==> config.mk <==
export PLATFORM = ihp-sg13g2
export DESIGN_NAME = alu_seq_flat
export DESIGN_NICKNAME = d
export VERILOG_FILES = /design/src/rtl/alu_seq_pkg.sv /design/src/rtl/alu_seq_if.sv /design/src/rtl/alu_muldiv_iter.sv /design/src/rtl/alu_seq.sv /design/src/flat_wrapper.sv
export SDC_FILE = /design/constraint.sdc
export NUM_CORES = 1
export LEC_CHECK = 0
export ABC_CLOCK_PERIOD_IN_PS = 4640
export BUFFER_PORTS_ARGS = -buffer_cell sg13g2_buf_4
export CAP_MARGIN = 20
export CORE_MARGIN = 20
export CORE_UTILIZATION = 65
export CTS_BUF_LIST = sg13g2_buf_8
export CTS_CLUSTER_SIZE = 8
export DETAILED_ROUTE_END_ITERATION = 8
export GPL_TIMING_DRIVEN = 0
export PLACE_DENSITY = 0.89
export SLEW_MARGIN = 20
export SYNTH_ARGS = -nofsm -noshare
export SYNTH_HDL_FRONTEND = slang
export SYNTH_SLANG_ARGS = --single-unit
==> constraint.sdc <==
create_clock -name clk -period 4.64 [get_ports clk]
set_input_delay 0.928 -clock clk [delete_from_list [all_inputs] [get_ports clk]]
set_output_delay 0.928 -clock clk [all_outputs]
set_load 0.05 [all_outputs]
==> src/rtl/alu_seq_pkg.sv <==
// Shared encodings for the execution-stage ALU: opcodes, operand-2 select and FSM states.
// The controller drives the same values, so edit both sides together.
package alu_seq_pkg;

  localparam int XLEN = 32;
  localparam int OP_W = 8;

  localparam logic [OP_W-1:0] OP_ADD  = 8'd0;
  localparam logic [OP_W-1:0] OP_ADDI = 8'd1;
  localparam logic [OP_W-1:0] OP_SUB  = 8'd2;
  localparam logic [OP_W-1:0] OP_MUL  = 8'd3;
  localparam logic [OP_W-1:0] OP_DIV  = 8'd4;
  localparam logic [OP_W-1:0] OP_SLL  = 8'd5;
  localparam logic [OP_W-1:0] OP_SRL  = 8'd6;
  localparam logic [OP_W-1:0] OP_AND  = 8'd7;
  localparam logic [OP_W-1:0] OP_OR   = 8'd8;
  localparam logic [OP_W-1:0] OP_NOT  = 8'd9;
  localparam logic [OP_W-1:0] OP_XOR  = 8'd10;
  localparam logic [OP_W-1:0] OP_LUI  = 8'd11;

  localparam logic [1:0] OP2_RS2 = 2'b00;
  localparam logic [1:0] OP2_IMM = 2'b10;

  typedef enum logic [1:0] {
    ST_IDLE    = 2'd0,
    ST_MUL_RUN = 2'd1,
    ST_DIV_RUN = 2'd2,
    ST_DONE    = 2'd3
  } alu_state_e;

  function automatic logic [XLEN-1:0] neg_val(input logic [XLEN-1:0] v);
    return (~v) + XLEN'(1);
  endfunction

  function automatic logic [XLEN-1:0] abs_val(input logic [XLEN-1:0] v);
    return v[XLEN-1] ? neg_val(v) : v;
  endfunction

endpackage

==> src/rtl/alu_seq_if.sv <==
// Controller-to-ALU bus. The master drives the request fields; the ALU returns result/busy/done.
// Handshake: alu_en is a start request taken only while the ALU is idle (busy=0, done=0); requests
// at other times are dropped. done pulses for one cycle when result becomes valid; result then holds.
interface alu_seq_if;
  logic                                alu_en;
  logic [alu_seq_pkg::OP_W-1:0]        alu_op;
  logic [1:0]                          op2_dir;
  logic [alu_seq_pkg::XLEN-1:0]        rs1_data;
  logic [alu_seq_pkg::XLEN-1:0]        rs2_data;
  logic [alu_seq_pkg::XLEN-1:0]        imm;
  logic [alu_seq_pkg::XLEN-1:0]        result;
  logic                                busy;
  logic                                done;

  modport master (output alu_en, alu_op, op2_dir, rs1_data, rs2_data, imm,
                  input  result, busy, done);
  modport slave  (input  alu_en, alu_op, op2_dir, rs1_data, rs2_data, imm,
                  output result, busy, done);
endinterface

==> src/rtl/alu_muldiv_iter.sv <==
// Iterative datapath: shift-add multiply (LSB first) and signed restoring divide, one step per cycle.
// o_last is high during the final step; o_result is the value that step produces.
module alu_muldiv_iter
  import alu_seq_pkg::*;
(
  input  logic            clk,
  input  logic            rst,
  input  logic            i_start,
  input  logic            i_is_div,
  input  logic [XLEN-1:0] i_op1,
  input  logic [XLEN-1:0] i_op2,
  output logic            o_last,
  output logic [XLEN-1:0] o_result
);

  localparam int CNT_W = $clog2(XLEN);
  localparam logic [CNT_W-1:0] LAST_CNT = CNT_W'(XLEN - 1);

  // r_x: multiplier / dividend-quotient, r_y: multiplicand / divisor, r_acc: product / remainder
  logic             r_run;
  logic [CNT_W-1:0] r_cnt;
  logic             r_is_div;
  logic             r_neg;
  logic             r_div0;
  logic [XLEN-1:0]  r_x;
  logic [XLEN-1:0]  r_y;
  logic [XLEN-1:0]  r_acc;

  logic [XLEN:0]    w_rem_sh;
  logic [XLEN:0]    w_diff;
  logic [XLEN-1:0]  w_acc_n;
  logic [XLEN-1:0]  w_x_n;
  logic [XLEN-1:0]  w_y_n;

  always_comb begin
    w_rem_sh = {r_acc, r_x[XLEN-1]};
    w_diff   = w_rem_sh - {1'b0, r_y};
    w_acc_n  = r_acc;
    w_x_n    = r_x;
    w_y_n    = r_y;
    if (r_is_div) begin
      if (!w_diff[XLEN]) begin
        w_acc_n = w_diff[XLEN-1:0];
        w_x_n   = {r_x[XLEN-2:0], 1'b1};
      end else begin
        w_acc_n = w_rem_sh[XLEN-1:0];
        w_x_n   = {r_x[XLEN-2:0], 1'b0};
      end
    end else begin
      w_acc_n = r_acc + (r_x[0] ? r_y : '0);
      w_x_n   = r_x >> 1;
      w_y_n   = r_y << 1;
    end
  end

  assign o_last = r_run && (r_cnt == LAST_CNT);
  // Divide by zero is forced to all ones regardless of dividend sign
  assign o_result = !r_is_div ? w_acc_n :
                    r_div0    ? '1      :
                    r_neg     ? neg_val(w_x_n) : w_x_n;

  always_ff @(posedge clk) begin
    if (rst) begin
      r_run    <= 1'b0;
      r_cnt    <= '0;
      r_is_div <= 1'b0;
      r_neg    <= 1'b0;
      r_div0   <= 1'b0;
      r_x      <= '0;
      r_y      <= '0;
      r_acc    <= '0;
    end else if (i_start) begin
      r_run    <= 1'b1;
      r_cnt    <= '0;
      r_is_div <= i_is_div;
      r_neg    <= i_op1[XLEN-1] ^ i_op2[XLEN-1];
      r_div0   <= (i_op2 == '0);
      r_x      <= i_is_div ? abs_val(i_op1) : i_op2;
      r_y      <= i_is_div ? abs_val(i_op2) : i_op1;
      r_acc    <= '0;
    end else if (r_run) begin
      r_acc <= w_acc_n;
      r_x   <= w_x_n;
      r_y   <= w_y_n;
      r_cnt <= r_cnt + CNT_W'(1);
      if (r_cnt == LAST_CNT) r_run <= 1'b0;
    end
  end

endmodule

==> src/rtl/alu_seq.sv <==
// Execution-stage ALU: operand select, single-cycle ops and the top FSM around the iterative MUL/DIV.
// Build option ALU_FAST_MUL_EN: MUL completes combinationally in one cycle instead of iterating.
module alu_seq
  import alu_seq_pkg::*;
(
  input  logic        clk,
  input  logic        rst,
  alu_seq_if.slave    bus,
  output alu_state_e  o_dbg_state
);

  alu_state_e       r_state;
  alu_state_e       w_state_n;
  logic [XLEN-1:0]  r_result;
  logic [XLEN-1:0]  w_result_n;
  logic [XLEN-1:0]  w_op1;
  logic [XLEN-1:0]  w_op2;
  logic [XLEN-1:0]  w_single;
  logic             w_iter_start;
  logic             w_iter_last;
  logic [XLEN-1:0]  w_iter_result;
  logic             w_is_mul_iter;

  assign w_op1 = bus.rs1_data;
  assign w_op2 = (bus.op2_dir == OP2_RS2) ? bus.rs2_data :
                 (bus.op2_dir == OP2_IMM) ? bus.imm      : '0;

`ifdef ALU_FAST_MUL_EN
  assign w_is_mul_iter = 1'b0;
`else
  assign w_is_mul_iter = (bus.alu_op == OP_MUL);
`endif

  always_comb begin
    w_single = '0;
    case (bus.alu_op)
      OP_ADD, OP_ADDI: w_single = w_op1 + w_op2;
      OP_SUB:          w_single = w_op1 - w_op2;
      OP_SLL:          w_single = w_op1 << w_op2[4:0];
      OP_SRL:          w_single = w_op1 >> w_op2[4:0];
      OP_AND:          w_single = w_op1 & w_op2;
      OP_OR:           w_single = w_op1 | w_op2;
      OP_NOT:          w_single = ~w_op1;
      OP_XOR:          w_single = w_op1 ^ w_op2;
      OP_LUI:          w_single = w_op2;
`ifdef ALU_FAST_MUL_EN
      OP_MUL:          w_single = w_op1 * w_op2;
`endif
      default:         w_single = '0;
    endcase
  end

  alu_muldiv_iter u_iter (
    .clk      (clk),
    .rst      (rst),
    .i_start  (w_iter_start),
    .i_is_div (bus.alu_op == OP_DIV),
    .i_op1    (w_op1),
    .i_op2    (w_op2),
    .o_last   (w_iter_last),
    .o_result (w_iter_result)
  );

  // Single-cycle ops register their result on the start edge and go straight to DONE
  always_comb begin
    w_state_n    = r_state;
    w_result_n   = r_result;
    w_iter_start = 1'b0;
    case (r_state)
      ST_IDLE: begin
        if (bus.alu_en) begin
          if (bus.alu_op == OP_DIV) begin
            w_state_n    = ST_DIV_RUN;
            w_iter_start = 1'b1;
          end else if (w_is_mul_iter) begin
            w_state_n    = ST_MUL_RUN;
            w_iter_start = 1'b1;
          end else begin
            w_state_n  = ST_DONE;
            w_result_n = w_single;
          end
        end
      end
      ST_MUL_RUN, ST_DIV_RUN: begin
        if (w_iter_last) begin
          w_state_n  = ST_DONE;
          w_result_n = w_iter_result;
        end
      end
      ST_DONE: w_state_n = ST_IDLE;
      default: w_state_n = ST_IDLE;
    endcase
  end

  always_ff @(posedge clk) begin
    if (rst) begin
      r_state  <= ST_IDLE;
      r_result <= '0;
    end else begin
      r_state  <= w_state_n;
      r_result <= w_result_n;
    end
  end

  assign bus.result  = r_result;
  assign bus.busy    = (r_state == ST_MUL_RUN) || (r_state == ST_DIV_RUN);
  assign bus.done    = (r_state == ST_DONE);
  assign o_dbg_state = r_state;

endmodule

==> src/flat_wrapper.sv <==
// flat-port wrapper written by rule: the top's interface ports become plain ports
module alu_seq_flat import alu_seq_pkg::*;
  (clk, rst, o_dbg_state, bus_alu_en, bus_alu_op, bus_op2_dir, bus_rs1_data, bus_rs2_data, bus_imm, bus_result, bus_busy, bus_done);
  alu_seq_if bus_i ();
  input  logic clk;
  input  logic rst;
  output alu_state_e o_dbg_state;
  input wire logic [$bits(bus_i.alu_en)-1:0] bus_alu_en;
  input wire logic [$bits(bus_i.alu_op)-1:0] bus_alu_op;
  input wire logic [$bits(bus_i.op2_dir)-1:0] bus_op2_dir;
  input wire logic [$bits(bus_i.rs1_data)-1:0] bus_rs1_data;
  input wire logic [$bits(bus_i.rs2_data)-1:0] bus_rs2_data;
  input wire logic [$bits(bus_i.imm)-1:0] bus_imm;
  output wire logic [$bits(bus_i.result)-1:0] bus_result;
  output wire logic [$bits(bus_i.busy)-1:0] bus_busy;
  output wire logic [$bits(bus_i.done)-1:0] bus_done;
  assign bus_i.alu_en = bus_alu_en;
  assign bus_i.alu_op = bus_alu_op;
  assign bus_i.op2_dir = bus_op2_dir;
  assign bus_i.rs1_data = bus_rs1_data;
  assign bus_i.rs2_data = bus_rs2_data;
  assign bus_i.imm = bus_imm;
  assign bus_result = bus_i.result;
  assign bus_busy = bus_i.busy;
  assign bus_done = bus_i.done;
  alu_seq u_core (.clk(clk), .rst(rst), .bus(bus_i), .o_dbg_state(o_dbg_state));
endmodule
==> impl_metrics.tcl, run 1 <==
set metrics [dict create \
    yosys_warnings 1 \
    holdWs_ns 0.285 \
    netlist_area_sq_um 40800 \
    antennaDiodeCount 0 \
    post-route-period-util 1.00 \
    finalPower_w 0.00414 \
    drv_fanout 1 \
    numCtsBuffers 49 \
    drtPass1Iterations 9 \
    r2r_slack_ns 0.38 \
    wirelength_microns 151000 \
    die_h_microns 290 \
    portBuffers 111 \
    cp_data_required_time_ns 4.84 \
    crit_slowest_cell "a221oi_1" \
    dpl.hpwl_microns 124000 \
    criticalPathCategory "input port to flop" \
    yosysUniqueCellTypes 43 \
    cts_hold_buf 0 \
    seq_area_frac_synth 0.167 \
    final_cell_mix "buf_1 (682), nand2_1 (439), nor2_1 (401), a21oi_1 (373), o21ai_1 (359)" \
    io_pins 145 \
    grt_max_degree 17 \
    cp-end-kind "flop" \
    antenna_found_initial 0 \
    die_w_microns 290 \
    clk_latency_ns 0.32 \
    finalHoldViolCount 0 \
    fin_area_sq_um 47500 \
    reg2reg_depth 31 \
    grt_pass1_wl_microns 213000 \
    start_util 0.664 \
    fin_ws_ns -0.0171 \
    finalNetCount 4279 \
    cp_max_fo 8 \
    max_stage_delay_ns 0.33 \
    synthCells 3546 \
    syn_area_per_cell_sq_um 11.5 \
    ff_latch_area_sq_um 6810 \
    fill_cells 2920 \
    antenna_left 0 \
    violations "max-fanout violations, negative setup slack" \
    core_sq_um 61400 \
    cap_violations 0 \
    clkSinkCount 139 \
    hold_start "u_core.bus.result[16]$_SDFFE_PP0P_" \
    grt_usage 0.225 \
    clock_path_buffers 3 \
    worst_slew_pin_slew_ns 0.734 \
    holdPathEnd "u_core.bus.result[16]$_SDFFE_PP0P_" \
    syn2layout_area_growth_pct 16.5 \
    grt_overflow 0 \
    crit_top_cell "buf_4" \
    drive_gt1_frac 0.0811 \
    via_per_inst 7.47 \
    mostFrequentLayoutCell "buf_1" \
    drc 0 \
    powerDensity_nw_per_um2 87.1 \
    clkTransAtPathRegs_ns 0.03 \
    taps 0 \
    vdd_drop_max_mv 2.97 \
    cts_root_buf "buf_8" \
    finalSetupViolCount 1 \
    num_vias 31200 \
    drv_slew 0 \
    fin_crit_ns 4.66 \
    place_area_sq_um 45500 \
    p_leak_nw 1150 \
    grt_pass1_vias 27500 \
    die_area_sq_um 84400 \
    synth_flop_cell "dfrbpq_1" \
    ys_seq_elements 139 \
    worstPathArrival_ns 4.86 \
    min_path_cells 2 \
    drtIter0Drc 4642 \
    status "finished with violations" \
    wire_per_inst_microns 36.2 \
    h-tree-depth 5 \
    timing.fmax_mhz 215 \
    rsz0062_at_grt "yes" \
    reg2reg_to "u_core.bus.result[31]$_SDFFE_PP0P_" \
    cts_tree "built" \
    hold_path.class "flop to flop" \
    multiInputGateArea_sq_um 29500 \
    fp-row-count 65 \
    r2r_start "u_core.u_iter.r_y[0]$_SDFFE_PP0P_" \
    gp_congestion 0.769 \
    slew_headroom 0.707 \
    skew_ns 0.0105 \
    start_kind "input port" \
]
[worst max-delay path: cells and delay by family]
family	cells	cell delay, ns
compound gates	10	1.56
simple gates	10	1.27
xor+xnor	1	0.13
buf+inv	9	0.97
[stage by stage]
step | cells | utilization | TNS, ns | setup slack (ns)
6_report | 4179 | 0.773 | -0.0171 | -0.0171
3_3_place_gp | 3795 | 0.706 | -0.591 | -0.154
4_1_cts | 4160 | 0.765 | 0 | 0.00318
5_1_grt | 4179 | 0.773 | -0.691 | -0.201
3_5_place_dp | 4090 | 0.741 | -30.38 | -1.24
2_1_floorplan | 3684 | - | 0 | 0.451
[logic make-up after synthesis]
kind of cell    count (synthesis)  share of synthesized area
simple gates                 1393                      0.283
compound gates                959                      0.234
buf+inv                       592                      0.112
xor+xnor                      294                      0.105
mux                           168                     0.0993
flops                         139                      0.167
other cells                     1                   0.000178
[cell usage after synthesis (10+ instances only)]
cell type / count / area, sq um
nand2_1: 443 / 3220
nor2_1: 404 / 2930
buf_1: 397 / 2880
a21oi_1: 379 / 3440
o21ai_1: 359 / 3260
xnor2_1: 231 / 3350
dfrbpq_1: 139 / 6810
mux2_1: 117 / 2120
nor3_1: 104 / 943
inv_1: 101 / 550
a221oi_1: 89 / 1290
nand3_1: 88 / 798
and2_1: 85 / 771
a22oi_1: 72 / 781
xor2_1: 63 / 914
buf_2: 60 / 544
a21o_1: 53 / 673
mux4_1: 50 / 1910
nand2b_1: 49 / 445
or2_1: 43 / 390
nor2b_1: 42 / 381
nand4_1: 32 / 348
nor4_1: 25 / 272
buf_4: 22 / 319
nand3b_1: 22 / 279
and3_1: 13 / 165
or3_1: 13 / 165
and4_1: 10 / 145
[where the power goes]
group	total [W]	internal, W	switching (W)
Combinational	0.00127	0.000481	0.000784
Clock	0.00121	0.000779	0.000428
Sequential	0.00166	0.00165	0.0000107
[flip-flops by register name, indices dropped and copies added, names as in the netlist]
register / cells
u_core.bus.result: 32
u_core.o_dbg_state: 2
u_core.u_iter.r_acc: 32
u_core.u_iter.r_cnt: 5
u_core.u_iter.r_div0: 1
u_core.u_iter.r_is_div: 1
u_core.u_iter.r_neg: 1
u_core.u_iter.r_run: 1
u_core.u_iter.r_x: 32
u_core.u_iter.r_y: 32
[what timing repair did]
item	4_1_cts	5_1_grt
pin swaps	20	37
setup buffers	10	27
gates resized for setup	45	62
setup endpoints to repair	33	17
[worst max-delay path by stage]
stage	end	slack (ns)	from
5_1_grt	u_core.bus.result[28]$_SDFFE_PP0P_	-0.20	bus_op2_dir[1]
3_3_place_gp	u_core.bus.result[28]$_SDFFE_PP0P_	-0.15	bus_op2_dir[1]
2_1_floorplan	u_core.bus.result[31]$_SDFFE_PP0P_	0.45	bus_op2_dir[1]
3_5_place_dp	u_core.bus.result[23]$_SDFFE_PP0P_	-1.24	bus_op2_dir[0]
6_report	u_core.bus.result[28]$_SDFFE_PP0P_	-0.02	bus_alu_op[6]
4_1_cts	u_core.bus.result[28]$_SDFFE_PP0P_	0.003	bus_op2_dir[1]
[per-layer routing]
metal | track usage | up-vias | wire [microns]
Metal3 | 0.313 | 3685 | 56600
Metal2 | 0.496 | 13500 | 51600
Metal4 | 0.111 | 653 | 37800
Metal1 | - | 13400 | -
Metal5 | 0.0111 | - | 5290
[final cells by class]
| type | instances | area share |
|---|---|---|
| flip-flops and latches | 139 | 0.143 |
| repair buffers | 442 | 0.0922 |
| tie cells | 139 | 0.0212 |
| multi-input cells | 2814 | 0.621 |
| plain buffers | 481 | 0.0841 |
| clock inverters | 11 | 0.00126 |
| inverters | 104 | 0.0122 |
| clock buffers | 49 | 0.0243 |
Power figures use the tool's default switching activity.
==> run 2: changes to the inputs <==
CELL_PAD_IN_SITES_DETAIL_PLACEMENT = 0   (was default)
CELL_PAD_IN_SITES_GLOBAL_PLACEMENT = 1   (was default)
CORE_UTILIZATION = 49   (was 65)
==> run 2 against run 1 <==
The run ends with max-fanout violations unresolved. Register-to-register slack got worse by 0.05 ns. Largest power group unchanged. Flip-flop and latch count unchanged. Via count decreased by 4.1%. Highest routed layer unchanged.
==> impl_metrics.tcl, run 2 (synthesis gave the netlist of run 1 again) <==
set metrics [dict create \
    status "finished with violations" \
    violations "max-fanout violations" \
    portBuffers 111 \
    path_depth 25 \
    drc 0 \
    io_pins 145 \
    die_area_sq_um 108000 \
    vdd_drop_max_mv 7.50 \
    via_per_inst 7.12 \
    numCtsBuffers 49 \
    grt_usage 0.188 \
    criticalPathCategory "input port to flop" \
    finalNetCount 4304 \
    drive_gt1_frac 0.0828 \
    finalSetupViolCount 0 \
    grt_pass1_vias 27400 \
    clkSinkCount 139 \
    p_leak_nw 2300 \
    drv_slew 0 \
    crit_slowest_cell "nor3_1" \
    slew_headroom 0.706 \
    mostFrequentLayoutCell "buf_1" \
    die_w_microns 328 \
    start_kind "input port" \
    fill_cells 4939 \
    fp-row-count 75 \
    die_h_microns 328 \
    grt_max_degree 17 \
    cts_tree "built" \
    clock_path_buffers 3 \
    gp_congestion 0.741 \
    rsz0062_at_grt "yes" \
    drtIter0Drc 3732 \
    critPathTopFamily "simple AND/OR/NAND/NOR gates" \
    skew_ns 0.0140 \
    antennaDiodeCount 0 \
    hold_path.class "flop to flop" \
    worstPathArrival_ns 4.79 \
    cp_data_required_time_ns 4.82 \
    powerDensity_nw_per_um2 87.2 \
    antenna_left 0 \
    worst_slew_pin_slew_ns 0.738 \
    drv_fanout 1 \
    antenna_found_initial 0 \
    syn2layout_area_growth_pct 17.0 \
    grt_overflow 0 \
    finalHoldViolCount 0 \
    min_path_cells 2 \
    cts_root_buf "buf_8" \
    wirelength_microns 160000 \
    setup_tns_ns 0 \
    drtPass1Iterations 5 \
    h-tree-depth 5 \
    post-route-period-util 0.992 \
    grt_pass1_wl_microns 222000 \
    wire_per_inst_microns 38.0 \
    core_sq_um 81600 \
    reg2reg_depth 31 \
    dpl.hpwl_microns 134000 \
    timing.fmax_mhz 217 \
    taps 0 \
    cap_violations 0 \
    num_vias 29900 \
    final_util 0.584 \
    cp_max_fo 8 \
    cp-end-kind "flop" \
    final_cell_mix "buf_1 (707), nand2_1 (437), nor2_1 (401), a21oi_1 (369), o21ai_1 (359)" \
    max_stage_delay_ns 0.27 \
    clkTransAtPathRegs_ns 0.02 \
    critical_path_buf_inv_count 3 \
    start_util 0.499 \
    fin_crit_ns 4.60 \
    clk_latency_ns 0.32 \
]
run 2: cell count changes in the layout (fill, tap and decap cells not counted), moves of 2 or more:
cell     change
a21oi_2      +4
buf_1       +25
buf_2        +2
nand2_2      +2
and2_2       +2
and2_1       -2
buf_4        +2
buf_16       +2
buf_8        -6
a21oi_1      -4
nand2_1      -2
run 2: path summary, 6_finish.rpt:
check / to / startpoint / slack (ns)
setup / recovery: u_core.u_iter.r_x[30]$_SDFFE_PP0P_ / bus_rs1_data[0] / 0.04
hold / removal: u_core.bus.result[16]$_SDFFE_PP0P_ / u_core.bus.result[16]$_SDFFE_PP0P_ / 0.28
setup reg to reg: u_core.bus.result[31]$_SDFFE_PP0P_ / u_core.u_iter.r_x[31]$_SDFFE_PP0P_ / 0.33
hold reg to reg: u_core.bus.result[16]$_SDFFE_PP0P_ / u_core.bus.result[16]$_SDFFE_PP0P_ / 0.28
run 2: metal layers:
| layer | vias up | track usage | wire length [microns] |
|---|---|---|---|
| Metal4 | 305 | 0.0674 | 29500 |
| Metal2 | 13700 | 0.429 | 64000 |
| Metal5 | - | 0.00676 | 2980 |
| Metal3 | 2536 | 0.270 | 63400 |
| Metal1 | 13400 | - | - |
run 2: area by class of cell:
| class | instances | area (sq um) | share of cell area |
|---|---|---|---|
| multi-input combinational | 2814 | 29500 | 0.619 |
| sequential | 139 | 6810 | 0.143 |
| timing repair buffer | 467 | 4600 | 0.0964 |
| buffer | 481 | 3960 | 0.0829 |
| clock buffer | 49 | 1160 | 0.0242 |
| tie | 139 | 1010 | 0.0211 |
| inverter | 104 | 581 | 0.0122 |
| clock inverter | 11 | 59.9 | 0.00125 |
run 2: power by group:
group          total (W)  internal, W  switching [W]
clock            0.00121     0.000779       0.000434
combinational    0.00128     0.000487       0.000793
sequential       0.00166      0.00165      0.0000119
run 2: repair_timing:
action / in CTS / in global routing
setup buffers: 21 / 42
hold buffers: 0 / 0
setup endpoints to repair: 33 / 22
pin swaps: 21 / 44
gates resized for setup: 46 / 65
run 2: tightest hold or removal path, stage by stage (launching register included):
cell	delay, ns
dfrbpq_1	0.17
nand2_1	0.04
nand2_1	0.04
run 2: metrics by stage:
step / power (W) / cells / setup WS (ns) / cell area, sq um / hold slack, ns
after floorplan: 0.00242 / 3684 / 0.451 / 41800 / 0.308
after global placement: 0.00279 / 3795 / -0.269 / 43400 / 0.276
after detailed placement: 0.00284 / 4090 / -1.39 / 45500 / 0.283
after CTS: 0.00406 / 4171 / 0.000711 / 47100 / 0.290
after global routing: 0.00426 / 4204 / -0.119 / 47700 / 0.301
final: 0.00416 / 4204 / 0.0367 / 47700 / 0.282
==> run 3: changes to the inputs <==
CORE_UTILIZATION = 46   (was 49)
PLACE_DENSITY = 0.84   (was 0.89)
==> run 3 against run 2 <==
The flow still finishes with violations (max-fanout violations). Global-route usage is 0.42 points lower. Sequential share of layout area hardly changed. Non-clock buffer count is 18 lower. Die area is 5.7% higher.
==> impl_metrics.tcl, run 3 (synthesis gave the netlist of run 1 again) <==
set metrics [dict create \
    status "finished with violations" \
    violations "max-fanout violations" \
    powerDensity_nw_per_um2 87.2 \
    use_metal3 0.270 \
    final_cell_mix "buf_1 (688), nand2_1 (437), nor2_1 (402), a21oi_1 (369), o21ai_1 (359)" \
    rsz0062_at_grt "yes" \
    die_w_microns 338 \
    antenna_left 0 \
    reg2reg_to "u_core.bus.result[31]$_SDFFE_PP0P_" \
    cts_root_buf "buf_8" \
    wire_per_inst_microns 39.1 \
    drive_gt1_frac 0.0836 \
    reg2reg_depth 33 \
    start_kind "input port" \
    taps 0 \
    portBuffers 111 \
    finalPower_w 0.00416 \
    hold_path.class "flop to flop" \
    die_area_sq_um 114000 \
    p_leak_nw 2670 \
    worstPathArrival_ns 4.79 \
    fin_area_sq_um 47700 \
    syn2layout_area_growth_pct 17.1 \
    hold_start "u_core.bus.result[31]$_SDFFE_PP0P_" \
    cap_violations 0 \
    grt_usage 0.183 \
    p_int_w 0.00292 \
    finalHoldViolCount 0 \
    io_pins 145 \
    drtIter0Drc 3610 \
    num_vias 29900 \
    grt_overflow 0 \
    cp-end-kind "flop" \
    antennaDiodeCount 0 \
    die_h_microns 338 \
    cts_hold_buf 0 \
    p_sw_w 0.00124 \
    finalSetupViolCount 0 \
    drv_fanout 1 \
    drc 0 \
    antenna_found_initial 0 \
    grt_pass1_vias 27500 \
    mostFrequentLayoutCell "buf_1" \
    holdWs_ns 0.305 \
    r2r_start "u_core.u_iter.r_y[0]$_SDFFE_PP0P_" \
    finalNetCount 4286 \
    metal2_usage 0.420 \
    start_util 0.465 \
    min_path_cells 2 \
    wirelength_microns 164000 \
    fp-row-count 78 \
    fin_crit_ns 4.58 \
    clock_path_buffers 3 \
    grt_max_degree 17 \
    vdd_drop_max_mv 6.26 \
    criticalPathCategory "input port to flop" \
    cts_tree "built" \
    skew_ns 0.0132 \
    h-tree-depth 5 \
    cp_data_required_time_ns 4.84 \
    core_sq_um 87600 \
    switching_share 0.297 \
    post-route-period-util 0.988 \
    clk_latency_ns 0.32 \
    p_clk_frac 0.291 \
    gp_congestion 0.736 \
    timing.fmax_mhz 218 \
    slew_headroom 0.721 \
    place_area_sq_um 45500 \
    p_comb_frac 0.309 \
    use_metal4 0.0585 \
    clkSinkCount 139 \
    final_util 0.545 \
    worst_slew_pin_slew_ns 0.700 \
    dpl.hpwl_microns 138000 \
    holdPathEnd "u_core.bus.result[31]$_SDFFE_PP0P_" \
    seq_power_share 0.400 \
    drv_slew 0 \
    grt-busiest-layer "Metal2" \
    grt_pass1_wl_microns 227000 \
    via_per_inst 7.14 \
    fin_ws_ns 0.0563 \
    numCtsBuffers 49 \
    r2r_slack_ns 0.38 \
    dpl_worst_slack_ns -1.55 \
    drtPass1Iterations 6 \
    clkTransAtPathRegs_ns 0.03 \
    cp_max_fo 8 \
]
[run 3: final cells by class]
class	count	area (sq um)
buffer	480	4020
clock buffer	49	1160
sequential	139	6810
tie	139	1010
fill	5446	39900
inverter	104	581
multi-input combinational	2814	29600
clock inverter	11	59.9
timing repair buffer	450	4510
[run 3: worst max path at each step]
stage	depth (start not counted)	slack, ns	to	from
6_report	28	0.06	u_core.bus.result[2]$_SDFFE_PP0P_	bus_op2_dir[0]
5_1_grt	31	-0.04	u_core.bus.result[29]$_SDFFE_PP0P_	bus_op2_dir[1]
4_1_cts	33	-0.01	u_core.bus.result[29]$_SDFFE_PP0P_	bus_op2_dir[1]
3_5_place_dp	31	-1.55	u_core.bus.result[29]$_SDFFE_PP0P_	bus_op2_dir[0]
3_3_place_gp	28	-0.30	u_core.bus.result[29]$_SDFFE_PP0P_	bus_op2_dir[0]
2_1_floorplan	30	0.45	u_core.bus.result[31]$_SDFFE_PP0P_	bus_op2_dir[1]
[run 3: power groups by stage]
stage,clock network (W),registers [W],logic [W]
floorplan,0,0.00171,0.000708
global placement,0,0.00168,0.00111
detailed placement,0,0.00168,0.00117
CTS,0.00121,0.00167,0.00119
global route,0.00127,0.00167,0.00134
finish,0.00121,0.00167,0.00128
[run 3: metrics by stage]
stage	TNS (ns)	instances
floorplan	0	3684
global placement	-1.40	3795
detailed placement	-36.27	4090
CTS	-0.0115	4160
global route	-0.0607	4186
finish	0	4186
[run 3: worst max-delay path, stage by stage]
cell and delay (ns):
buf_8 0.08, buf_16 0.08, inv_2 0.04, buf_8 0.08, buf_8 0.09, buf_4 0.09, buf_4 0.11, buf_8 0.09
buf_8 0.09, buf_8 0.09, buf_1 0.08, buf_1 0.23, nand2_1 0.07, buf_1 0.21, buf_2 0.21, buf_2 0.19
buf_1 0.15, buf_2 0.18, buf_1 0.14, buf_1 0.25, nand2_1 0.18, a21oi_1 0.25, a21oi_1 0.16, nand2b_1 0.11
o21ai_1 0.10, nor4_2 0.10, a221oi_1 0.23, a21o_1 0.12
[run 3: per-layer routing]
metal | up-vias | wire length (microns)
Metal5 | - | 3280
Metal4 | 321 | 29700
Metal3 | 2552 | 65600
Metal2 | 13700 | 65300
Metal1 | 13400 | -
[run 3: repair_timing]
item                                    in CTS  in global routing
pin swaps                                   18                 38
setup buffers                               10                 34
gates cloned                                 0                  0
endpoints found under the hold margin        0                  0
endpoints found under the setup margin      34                 24
resized for setup                           52                 72
